--- src/rtl/fifo_drain_ctrl.sv ---
// fifo_drain_ctrl
// Read-side controller for the push/pop FIFO. On a drain command it pops
// cmd_len entries from the FIFO into a 2-entry output buffer and presents
// them on a valid/ready stream. The final beat of the command is flagged
// with out_last, and done pulses once the buffer has emptied afterwards.
//
// Ports:
//   clk, rst        clock (posedge) and synchronous active-high reset
//   ready           registered, 1 from the first cycle after reset onward
//   fifo_empty      FIFO empty flag
//   fifo_po_en      pop request to the FIFO
//   fifo_po_data    FIFO head data, valid in the same cycle as fifo_po_en
//   cmd_valid       drain command request
//   cmd_ready       command accepted (high only when idle)
//   cmd_len         number of entries to drain
//   out_valid       output buffer non-empty
//   out_ready       downstream accept
//   out_data        buffer head data
//   out_last        buffer head is the final beat of the command
//   busy            a command is in progress
//   done            one-cycle pulse on command completion
//   pop_count       entries popped for the current command
module fifo_drain_ctrl #(
    parameter int WIDTH    = 10,
    parameter int DEPTH    = 32,
    parameter int LG_DEPTH = 5
) (
    input  logic                clk,
    input  logic                rst,
    output logic                ready,
    input  logic                fifo_empty,
    output logic                fifo_po_en,
    input  logic [WIDTH-1:0]    fifo_po_data,
    input  logic                cmd_valid,
    output logic                cmd_ready,
    input  logic [LG_DEPTH:0]   cmd_len,
    output logic                out_valid,
    input  logic                out_ready,
    output logic [WIDTH-1:0]    out_data,
    output logic                out_last,
    output logic                busy,
    output logic                done,
    output logic [LG_DEPTH:0]   pop_count
);

    localparam int CW = LG_DEPTH + 1;
    localparam logic [CW-1:0] CNT_ZERO = {CW{1'b0}};
    localparam logic [CW-1:0] CNT_ONE  = CW'(1);

    // The command length field must be able to express a full FIFO.
    if (DEPTH != (1 << LG_DEPTH)) begin : g_depth_check
        $error("fifo_drain_ctrl: DEPTH must equal 2**LG_DEPTH");
    end

    typedef enum logic [1:0] {
        S_IDLE  = 2'd0,
        S_DRAIN = 2'd1,
        S_FLUSH = 2'd2
    } state_t;

    state_t               state_r;
    state_t               state_s;
    logic [CW-1:0]        remaining_r;
    logic [CW-1:0]        pop_count_r;
    logic [WIDTH-1:0]     buf_data_r [2];
    logic                 buf_last_r [2];
    logic                 head_r;
    logic [1:0]           count_r;
    logic                 done_r;
    logic                 ready_r;
    logic                 pop_s;
    logic                 beat_s;
    logic                 tail_s;
    logic                 accept_s;

    // Pop/beat qualifiers; pop never looks at out_ready, only at registered
    // state, so backpressure cannot create a combinational path to the FIFO.
    always_comb begin
        pop_s    = (state_r == S_DRAIN) && !rst && !fifo_empty &&
                   (remaining_r != CNT_ZERO) && (count_r < 2'd2);
        beat_s   = (count_r != 2'd0) && out_ready;
        accept_s = (state_r == S_IDLE) && cmd_valid;
        tail_s   = head_r ^ count_r[0];
    end

    // Next-state logic.
    always_comb begin
        state_s = state_r;
        case (state_r)
            S_IDLE: begin
                if (cmd_valid) begin
                    state_s = (cmd_len != CNT_ZERO) ? S_DRAIN : S_FLUSH;
                end else begin
                    state_s = S_IDLE;
                end
            end
            S_DRAIN: begin
                if (pop_s && (remaining_r == CNT_ONE)) begin
                    state_s = S_FLUSH;
                end else begin
                    state_s = S_DRAIN;
                end
            end
            S_FLUSH: begin
                if (count_r == 2'd0) begin
                    state_s = S_IDLE;
                end else begin
                    state_s = S_FLUSH;
                end
            end
            default: state_s = S_IDLE;
        endcase
    end

    // State register, done pulse and ready flag.
    always_ff @(posedge clk) begin
        if (rst) begin
            state_r <= S_IDLE;
            done_r  <= 1'b0;
            ready_r <= 1'b1;
        end else begin
            state_r <= state_s;
            done_r  <= (state_r == S_FLUSH) && (count_r == 2'd0);
            ready_r <= 1'b1;
        end
    end

    // Command bookkeeping: remaining entries and pop counter.
    always_ff @(posedge clk) begin
        if (rst) begin
            remaining_r <= CNT_ZERO;
            pop_count_r <= CNT_ZERO;
        end else if (accept_s) begin
            remaining_r <= cmd_len;
            pop_count_r <= CNT_ZERO;
        end else if (pop_s) begin
            remaining_r <= remaining_r - CNT_ONE;
            pop_count_r <= pop_count_r + CNT_ONE;
        end else begin
            remaining_r <= remaining_r;
            pop_count_r <= pop_count_r;
        end
    end

    // Output buffer storage; a pop writes the slot just past the live entries.
    always_ff @(posedge clk) begin
        if (rst) begin
            buf_data_r[0] <= {WIDTH{1'b0}};
            buf_data_r[1] <= {WIDTH{1'b0}};
            buf_last_r[0] <= 1'b0;
            buf_last_r[1] <= 1'b0;
        end else if (pop_s) begin
            buf_data_r[tail_s] <= fifo_po_data;
            buf_last_r[tail_s] <= (remaining_r == CNT_ONE);
        end else begin
            buf_data_r <= buf_data_r;
            buf_last_r <= buf_last_r;
        end
    end

    // Output buffer head pointer and occupancy.
    always_ff @(posedge clk) begin
        if (rst) begin
            head_r  <= 1'b0;
            count_r <= 2'd0;
        end else begin
            if (beat_s) begin
                head_r <= ~head_r;
            end else begin
                head_r <= head_r;
            end
            case ({pop_s, beat_s})
                2'b10:   count_r <= count_r + 2'd1;
                2'b01:   count_r <= count_r - 2'd1;
                default: count_r <= count_r;
            endcase
        end
    end

    assign ready      = ready_r;
    assign fifo_po_en = pop_s;
    assign cmd_ready  = (state_r == S_IDLE);
    assign busy       = (state_r != S_IDLE);
    assign done       = done_r;
    assign pop_count  = pop_count_r;
    assign out_valid  = (count_r != 2'd0);
    assign out_data   = buf_data_r[head_r];
    // A stale last flag may sit in an emptied slot; only a live head counts.
    assign out_last   = (count_r != 2'd0) && buf_last_r[head_r];

endmodule

--- config.mk ---
export PLATFORM = ihp-sg13g2
export DESIGN_NAME = fifo_drain_ctrl
export DESIGN_NICKNAME = d
export VERILOG_FILES = /design/src/rtl/fifo_drain_ctrl.sv
export SDC_FILE = /design/constraint.sdc
export NUM_CORES = 1
export LEC_CHECK = 0
export BUFFER_PORTS_ARGS = -buffer_cell sg13g2_buf_4
export CORE_ASPECT_RATIO = 0.75
export CORE_UTILIZATION = 55
export CTS_CLUSTER_SIZE = 5
export DETAILED_ROUTE_END_ITERATION = 10
export HOLD_SLACK_MARGIN = 0.08
export PLACE_DENSITY_LB_ADDON = 0.1
export SLEW_MARGIN = 0
export SYNTH_ARGS = -nofsm -noshare
export SYNTH_HDL_FRONTEND = slang
export SYNTH_SLANG_ARGS = --single-unit
--- constraint.sdc ---
create_clock -name clk -period 1.3 [get_ports clk]
set_input_delay 0.26 -clock clk [delete_from_list [all_inputs] [get_ports clk]]
set_output_delay 0.26 -clock clk [all_outputs]
set_load 0.03 [all_outputs]
==> results of run 1 <==
area by class of cell:
class / instances / area, um2
Clock buffer: 9 / 131
Fill cell: 351 / 1960
Inverter: 10 / 54.4
Multi-Input combinational cell: 170 / 1850
Sequential cell: 40 / 1960
Tie cell: 41 / 298
Timing Repair Buffer: 73 / 851
per-layer routing:
metal   GRT usage  vias up
Metal5          0        -
Metal4          0        3
Metal3      0.132       25
Metal2      0.179      854
Metal1          -     1038
how the worst max path moves through the flow:
stage / end / cells past startpoint
floorplan: fifo_po_en / 5
global placement: fifo_po_en / 6
detailed placement: pop_count[1] / 7
CTS: fifo_po_en / 5
global route: out_data[4] / 3
finish: out_data[4] / 3
cells in the final DEF (no fill, tap or decap), drive strengths merged:
master,instances
and2,12
or4,1
nor3,4
dfrbpq,40
o21ai,23
nand3b,4
nor4,5
a21o,2
xnor2,1
buf,82
nand3,22
mux2,25
inv,10
nand4,3
a22oi,2
xor2,2
nor2,12
nand2,6
and4,1
and3,3
or2,2
a21oi,24
tiehi,41
nor2b,15
nand2b,1
stage by stage:
step / setup slack [ns] / util / area [um2] / hold WS (ns) / power [uW]
after floorplan: 0.200 / - / 4350 / 0.261 / 1970
after global placement: 0.108 / 0.701 / 4980 / 0.273 / 2080
after detailed placement: 0.0906 / 0.701 / 4980 / 0.281 / 2090
after CTS: 0.0109 / 0.720 / 5120 / 0.182 / 2610
after global routing: 0.00566 / 0.725 / 5150 / 0.164 / 2710
final: 0.0822 / 0.725 / 5150 / 0.189 / 2610
kinds of logic (layout without fill, tap and decap cells):
| family | after synthesis | after routing | synth area share |
|---|---|---|---|
| AO/OA/AOI/OAI | 51 | 51 | 0.117 |
| XOR/XNOR | 3 | 3 | 0.0107 |
| buffers and inverters | 26 | 92 | 0.0604 |
| flip-flops | 40 | 40 | 0.483 |
| multiplexers | 25 | 25 | 0.112 |
| other | 1 | 41 | 0.00179 |
| AND/OR/NAND/NOR | 91 | 91 | 0.216 |
synthesized netlist by cell type, types with 2 or more instances:
cell      count  area [um2]
dfrbpq_1     40        1960
mux2_1       25         454
a21oi_1      24         218
o21ai_1      23         209
nand3_1      22         200
nor2b_1      15         136
and2_1       12         109
nor2_1       11        79.8
inv_1        10        54.4
buf_1         8        58.1
nand2_1       5        36.3
nand3b_1      4        50.8
nor3_1        4        36.3
and3_1        3        38.1
buf_4         3        43.5
buf_8         3        70.8
nand4_1       3        32.7
nor4_1        3        32.7
a21o_1        2        25.4
a22oi_1       2        21.7
buf_2         2        18.1
nor4_2        2        43.5
xor2_1        2        29.0
worst max-delay path: cells and delay by family (launching register included):
family,cells,cell delay (ns)
multiplexers,1,0.18
flip-flops,1,0.28
buffers and inverters,2,0.28
report_power, final:
part           internal, uW  switching (uW)
combinational           141             202
sequential             1710            26.4
clock                   254             278
registers in the layout, indices dropped and copies added, names as in the netlist:
signal and flops:
buf_data_r 20, buf_last_r 2, count_r 2, done 1, head_r 1, pop_count 6, remaining_r 6, state_r 2
repair_timing:
item	CTS	global route
gates cloned	0	0
setup buffers	1	2
pin swaps	1	1
gates resized for setup	1	5
setup endpoints to repair	1	6
==> flow_metrics.env, run 1 <==
export IMPL_status="complete, no violations"
export IMPL_endpoint_kind="primary output"
export IMPL_slew_violations=0
export IMPL_worst_pin_slew_ns=0.259
export IMPL_max_cap_violations=0
export IMPL_die_x_um=134
export IMPL_synth_seq_cells=40
export IMPL_num_io_pins=44
export IMPL_drc=0
export IMPL_hold_class="in -> reg"
export IMPL_leakage_uw=0.149
export IMPL_period_share=0.937
export IMPL_crit_type="reg -> out"
export IMPL_cts_root_buf="buf_4"
export IMPL_grt_overflow=0
export IMPL_power_per_cell_area_nw_per_um2=508
export IMPL_drt_iter0_markers=74
export IMPL_n_antenna_cell=0
export IMPL_drive_gt1_frac=0.190
export IMPL_detailroute_wirelength_metal3_mm=3.61
export IMPL_reg2regPathDepth=6
export IMPL_rows=19
export IMPL_ant_nets=0
export IMPL_worstPathArrival_ns=0.96
export IMPL_hold_viol=0
export IMPL_worst_skew_pair_late_latency_ns=0.23
export IMPL_cts_tree="done"
export IMPL_dr_max_layer_used="Metal5"
export IMPL_syn_inst=237
export IMPL_cts_hold_buf=0
export IMPL_skew_ns=0.00598
export IMPL_synthToLayoutAreaGrowth_pct=26.8
export IMPL_die_h_um=109
export IMPL_dieArea_um2=14700
export IMPL_avgSynthCellArea_um2=17.1
export IMPL_hp_start="rst"
export IMPL_start_util=0.571
export IMPL_post_drt_wl_per_cell_um=22.3
export IMPL_grt_start_max_net_pins=9
export IMPL_r2r_end="buf_data_r[12]"
export IMPL_drv_fanout=0
export IMPL_fmax_mhz=821
export IMPL_hold_end="remaining_r[2]"
export IMPL_grt_usage=0.0765
export IMPL_antenna_found_initial=0
export IMPL_worst_ep_required_time_ns=1.04
export IMPL_numPlacedInstances=331
export IMPL_fin_nets=366
export IMPL_max_stage_delay_ns=0.28
export IMPL_port_buffer_count=42
export IMPL_dp_hpwl_mm=5.98
export IMPL_max_slew_margin=0.897
export IMPL_cts_sinks=40
export IMPL_tns_ns=0
export IMPL_ctsLongestPathBuffers=2
export IMPL_path_clk_slew_ns=0.04
export IMPL_vias=1920
export IMPL_vdd_drop_max_v=0.00450
export IMPL_routed_wl_mm=7.65
export IMPL_r2r_setup_slack_ns=0.15
export IMPL_rsz0062_at_grt="no"
export IMPL_taps=0
export IMPL_wl_metal4_um=157
export IMPL_wl_metal2_mm=3.87
export IMPL_path_max_fanout=6
export IMPL_cp_start_kind="flip-flop"
export IMPL_cts_buffers=9
export IMPL_yosysWarnings=1
export IMPL_crit_top_cell="buf_4"
export IMPL_ys_types=32
export IMPL_core_area_um2=7100
export IMPL_min_period_ns=1.22
export IMPL_grt_first_pass_wirelength_mm=12.7
export IMPL_r2r_start="remaining_r[3]"
export IMPL_htreeDepth=3
export IMPL_viasPerCell=5.60
export IMPL_crit_start="head_r"
export IMPL_cp_slowest_cell="dfrbpq_1"
export IMPL_path_cells="buf_4, mux2_1, buf_4"
export IMPL_synth_ff_type="dfrbpq_1"
export IMPL_grt_pass1_vias=2041
export IMPL_netlist_area_um2=4060
export IMPL_final_cells=343
export IMPL_place_gp_congestion=0.485
export IMPL_setup_viol=0
export IMPL_yosysSeqAreaShare=0.483
export IMPL_dr_pass1_iters=4
export IMPL_hold_path_depth=2
Power figures use the tool's default switching activity.
==> run 2: changes to the inputs <==
CORE_UTILIZATION = 40   (was 55)
CTS_BUF_LIST = sg13g2_buf_16   (was unset)
==> flow_metrics.env, run 2 (synthesis results as in run 1) <==
export IMPL_leakage_uw=0.300
export IMPL_max_slew_margin=0.895
export IMPL_hp_start="rst"
export IMPL_worstPathArrival_ns=0.99
export IMPL_max_cap_violations=0
export IMPL_hold_viol=0
export IMPL_grt_first_pass_wirelength_mm=12.4
export IMPL_drt_iter0_markers=65
export IMPL_crit_type="reg -> out"
export IMPL_worst_pin_slew_ns=0.263
export IMPL_crit_start="count_r[1]"
export IMPL_dp_hpwl_mm=6.17
export IMPL_rsz0062_at_grt="yes"
export IMPL_ctsLongestPathBuffers=2
export IMPL_cts_sinks=40
export IMPL_power_share_clock=0.400
export IMPL_dieArea_um2=18500
export IMPL_synthToLayoutAreaGrowth_pct=33.0
export IMPL_wl_metal4_um=62
export IMPL_final_common_cell="buf_4"
export IMPL_core_area_um2=9620
export IMPL_fmax_mhz=802
export IMPL_drc=0
export IMPL_place_gp_congestion=0.483
export IMPL_num_io_pins=44
export IMPL_vias=1885
export IMPL_power_switching_uw=612
export IMPL_htreeDepth=3
export IMPL_setup_viol=0
export IMPL_hold_class="in -> reg"
export IMPL_cp_slowest_cell="dfrbpq_1"
export IMPL_period_share=0.959
export IMPL_holdWs_ns=0.257
export IMPL_grt_pass1_vias=2019
export IMPL_max_stage_delay_ns=0.22
export IMPL_port_buffer_count=42
export IMPL_largest_register_ffs=20
export IMPL_tns_ns=0
export IMPL_skew_ns=0.00263
export IMPL_routed_wl_mm=7.67
export IMPL_n_antenna_cell=0
export IMPL_worst_ep_required_time_ns=1.04
export IMPL_vdd_drop_max_v=0.0104
export IMPL_r2r_start="count_r[1]"
export IMPL_die_x_um=151
export IMPL_drv_fanout=0
export IMPL_drive_gt1_frac=0.182
export IMPL_cts_tree="done"
export IMPL_path_cells="nor4_2, buf_1, nand2_1, nor2_1, buf_4"
export IMPL_min_period_ns=1.25
export IMPL_swShare=0.176
export IMPL_pwr_share_comb=0.097
export IMPL_wl_metal2_mm=3.79
export IMPL_power_per_cell_area_nw_per_um2=644
export IMPL_p_int_uw=2860
export IMPL_cts_hold_buf=0
export IMPL_grt_start_max_net_pins=9
export IMPL_seq_power_share=0.503
export IMPL_start_util=0.422
export IMPL_ant_nets=0
export IMPL_fin_nets=363
export IMPL_cts_root_buf="buf_16"
export IMPL_cp_start_kind="flip-flop"
export IMPL_slew_violations=0
export IMPL_viasPerCell=5.54
export IMPL_final_cell_mix="buf_4 (43), tiehi (41), dfrbpq_1 (40), mux2_1 (25), a21oi_1 (24)"
export IMPL_antenna_found_initial=0
export IMPL_regMostFlops="buf_data_r"
export IMPL_detailroute_wirelength_metal3_mm=3.82
export IMPL_cts_buffers=9
export IMPL_post_drt_wl_per_cell_um=22.6
export IMPL_die_h_um=122
export IMPL_grt_usage=0.0602
export IMPL_endpoint_kind="primary output"
export IMPL_path_max_fanout=5
export IMPL_worst_skew_pair_late_latency_ns=0.16
export IMPL_taps=0
export IMPL_grt_overflow=0
export IMPL_path_clk_slew_ns=0.02
export IMPL_rows=22
export IMPL_dr_pass1_iters=4
export IMPL_status="complete, no violations"
-- run 2: power by group through the flow --
stage / sequential (uW) / combinational, uW / clock (uW)
after global routing: 1750 / 373 / 1460
after global placement: 1760 / 333 / 0
after floorplan: 1750 / 221 / 0
after detailed placement: 1760 / 333 / 0
final: 1750 / 338 / 1390
after CTS: 1750 / 335 / 1420
-- run 2: final cells by class --
class | count | area, um2
inverter | 10 | 54.4
multi-input combinational | 170 | 1850
tie | 41 | 298
clock buffer | 9 | 408
sequential | 40 | 1960
timing repair buffer | 70 | 827
fill | 528 | 4230
-- run 2: worst paths after layout --
check / end / slack [ns] / cells past startpoint
worst max-delay path: fifo_po_en / 0.05 / 5
worst min-delay path: remaining_r[2] / 0.26 / 2
worst max register to register: buf_data_r[1] / 0.10 / 6
worst min register to register: buf_last_r[0] / 0.29 / 2
-- run 2: layer usage --
layer | global-route usage | share of wire
Metal2 | 0.138 | 0.49
Metal3 | 0.108 | 0.50
Metal4 | 0 | 0.0081
Metal5 | 0 | 0
-- run 2: metrics by stage --
step / utilization / power, uW / instance area (um2) / instances / worst slack, ns
after floorplan: - / 1970 / 4350 / 277 / 0.200
after global placement: 0.517 / 2090 / 4970 / 330 / 0.0414
after detailed placement: 0.517 / 2090 / 4970 / 330 / 0.0340
after CTS: 0.560 / 3500 / 5390 / 340 / 0.00664
after global routing: 0.561 / 3580 / 5390 / 340 / -0.0176
final: 0.561 / 3470 / 5390 / 340 / 0.0538
-- run 2: what timing repair did --
item                       CTS  global route
setup endpoints to repair    1             9
setup buffers                1             0
pin swaps                    1             0
resized for setup            0             3
-- run 2: critical path: cells and delay by family, from the launching register on --
| kind | cells | cell delay, ns |
|---|---|---|
| AND/OR/NAND/NOR | 3 | 0.35 |
| flip-flops | 1 | 0.22 |
| buffers and inverters | 2 | 0.26 |
==> run 3: changes to the inputs <==
clock period = 1 ns   (was 1.3 ns; I/O delays follow)
==> flow_metrics.env, run 3 (synthesis results as in run 1) <==
export IMPL_period_share=1.11
export IMPL_hold_end="buf_data_r[10]"
export IMPL_vdd_drop_max_v=0.0193
export IMPL_core_area_um2=9620
export IMPL_largest_register_ffs=20
export IMPL_violations="setup timing"
export IMPL_ctsLongestPathBuffers=2
export IMPL_max_slew_margin=0.907
export IMPL_hp_start="fifo_po_data[0]"
export IMPL_fmax_mhz=898
export IMPL_max_cap_violations=0
export IMPL_fin_nets=401
export IMPL_fin_ws_ns=-0.113
export IMPL_regArea_um2=1970
export IMPL_synthToLayoutAreaGrowth_pct=52.9
export IMPL_leakage_uw=0.270
export IMPL_dpl_instance_area_um2=5240
export IMPL_reg2regPathDepth=7
export IMPL_start_util=0.422
export IMPL_dieArea_um2=18500
export IMPL_r2r_setup_slack_ns=-0.11
export IMPL_worst_ep_required_time_ns=1.04
export IMPL_worstPathArrival_ns=1.15
export IMPL_die_x_um=151
export IMPL_power_per_cell_area_nw_per_um2=773
export IMPL_min_period_ns=1.11
export IMPL_crit_top_cell="buf_8"
export IMPL_cp_num_buf_inv=3
export IMPL_fillerInstances=472
export IMPL_pwr_share_comb=0.144
export IMPL_cts_buffers=9
export IMPL_path_cells="nor4_2, buf_2, buf_8, nand3_1, nor2_2, buf_8, mux2_1"
export IMPL_hold_viol=0
export IMPL_power_switching_uw=876
export IMPL_hold_path_depth=3
export IMPL_cts_hold_buf=0
export IMPL_grt_overflow=0
export IMPL_final_cell_mix="tiehi (41), buf_4 (37), dfrbpq_1 (34), buf_1 (33)"
export IMPL_endpoint_kind="flip-flop"
export IMPL_htreeDepth=3
export IMPL_post_drt_wl_per_cell_um=21.3
export IMPL_skew_ns=0.00354
export IMPL_dp_hpwl_mm=6.37
export IMPL_grt_first_pass_wirelength_mm=13.1
export IMPL_p_int_uw=3920
export IMPL_drc=0
export IMPL_power_share_clock=0.385
export IMPL_setup_viol=35
export IMPL_port_buffer_count=42
export IMPL_worst_pin_slew_ns=0.234
export IMPL_grt_usage=0.0631
export IMPL_drv_fanout=0
export IMPL_grt_start_max_net_pins=9
export IMPL_ant_nets=0
export IMPL_dr_pass1_iters=4
export IMPL_place_gp_congestion=0.485
export IMPL_die_h_um=122
export IMPL_cp_slowest_cell="dfrbpq_2"
export IMPL_slew_violations=0
export IMPL_rsz0062_at_grt="yes"
export IMPL_cp_start_kind="flip-flop"
export IMPL_seq_power_share=0.471
export IMPL_crit_family="simple AND/OR/NAND/NOR gates"
export IMPL_status="complete, but fails checks"
export IMPL_final_common_cell="tiehi"
export IMPL_viasPerCell=5.33
export IMPL_rows=22
export IMPL_cts_sinks=40
export IMPL_drive_gt1_frac=0.298
export IMPL_hold_class="in -> reg"
export IMPL_cts_root_buf="buf_16"
export IMPL_routed_wl_mm=8.18
export IMPL_vias=2042
export IMPL_antenna_found_initial=0
export IMPL_multi_input_comb_area_um2=1920
export IMPL_swShare=0.183
export IMPL_grt_pass1_vias=2213
export IMPL_drt_iter0_markers=75
export IMPL_r2r_end="buf_data_r[1]"
export IMPL_n_antenna_cell=0
export IMPL_regMostFlops="buf_data_r"
export IMPL_cp_depth=7
export IMPL_cts_tree="done"
export IMPL_worst_skew_pair_late_latency_ns=0.16
export IMPL_path_clk_slew_ns=0.02
export IMPL_num_io_pins=44
export IMPL_r2r_start="count_r[1]"
export IMPL_crit_type="reg -> reg"
export IMPL_stdcell_area_um2=6200
export IMPL_max_stage_delay_ns=0.18
export IMPL_pre_cts_slack_ns=-0.151
export IMPL_taps=0
export IMPL_path_max_fanout=5
-- run 3: changes by cell type in the layout (fill, tap and decap cells not counted), sizes merged --
cell / delta
inv: +5
buf: +38
-- run 3: final cells by class --
class / instances / area share
clock inverter: 5 / 0.00439
tie: 41 / 0.0480
sequential: 40 / 0.318
clock buffer: 9 / 0.0658
multi-input combinational: 170 / 0.310
inverter: 10 / 0.00907
timing repair buffer: 108 / 0.245
-- run 3: repair_timing --
action / in CTS / in global routing
pin swaps: 15 / 16
setup buffers: 9 / 6
resized for setup: 29 / 33
endpoints found under the setup margin: 51 / 53
-- run 3: metal layers --
layer,share of wire,wire length (um),track usage
Metal2,0.51,4180,0.147
Metal3,0.48,3910,0.111
Metal4,0.011,93,0
Metal5,0,0,0
-- run 3: worst max-delay path by stage --
stage	from	to	slack, ns
2_1_floorplan	rst	buf_data_r[7]	-0.02
3_3_place_gp	rst	buf_data_r[8]	-0.13
3_5_place_dp	rst	buf_data_r[8]	-0.15
4_1_cts	count_r[1]	buf_data_r[1]	-0.12
5_1_grt	count_r[1]	buf_data_r[3]	-0.19
6_report	count_r[1]	buf_data_r[1]	-0.11
-- run 3: worst reg2reg max path, stage by stage (launching register included) --
cell and delay [ns]:
dfrbpq_2 0.18, nor4_2 0.12, buf_2 0.12, buf_8 0.07, nand3_1 0.11, nor2_2 0.12, buf_8 0.11, mux2_1 0.16
-- run 3: power groups by stage --
stage	logic, uW	clock network [uW]	registers [uW]
finish	689	1850	2260
CTS	573	1880	2260
global placement	500	0	2280
detailed placement	500	0	2280
floorplan	290	0	2280
global route	743	1940	2270
-- run 3: per-stage QoR --
| step | util | power, uW | cells | TNS, ns | hold slack (ns) |
|---|---|---|---|---|---|
| floorplan | - | 2570 | 277 | -0.155 | 0.261 |
| global placement | 0.545 | 2770 | 356 | -3.63 | 0.279 |
| detailed placement | 0.545 | 2780 | 356 | -4.12 | 0.292 |
| CTS | 0.616 | 4710 | 378 | -2.33 | 0.212 |
| global route | 0.645 | 4940 | 383 | -5.57 | 0.221 |
| finish | 0.645 | 4800 | 383 | -2.30 | 0.223 |
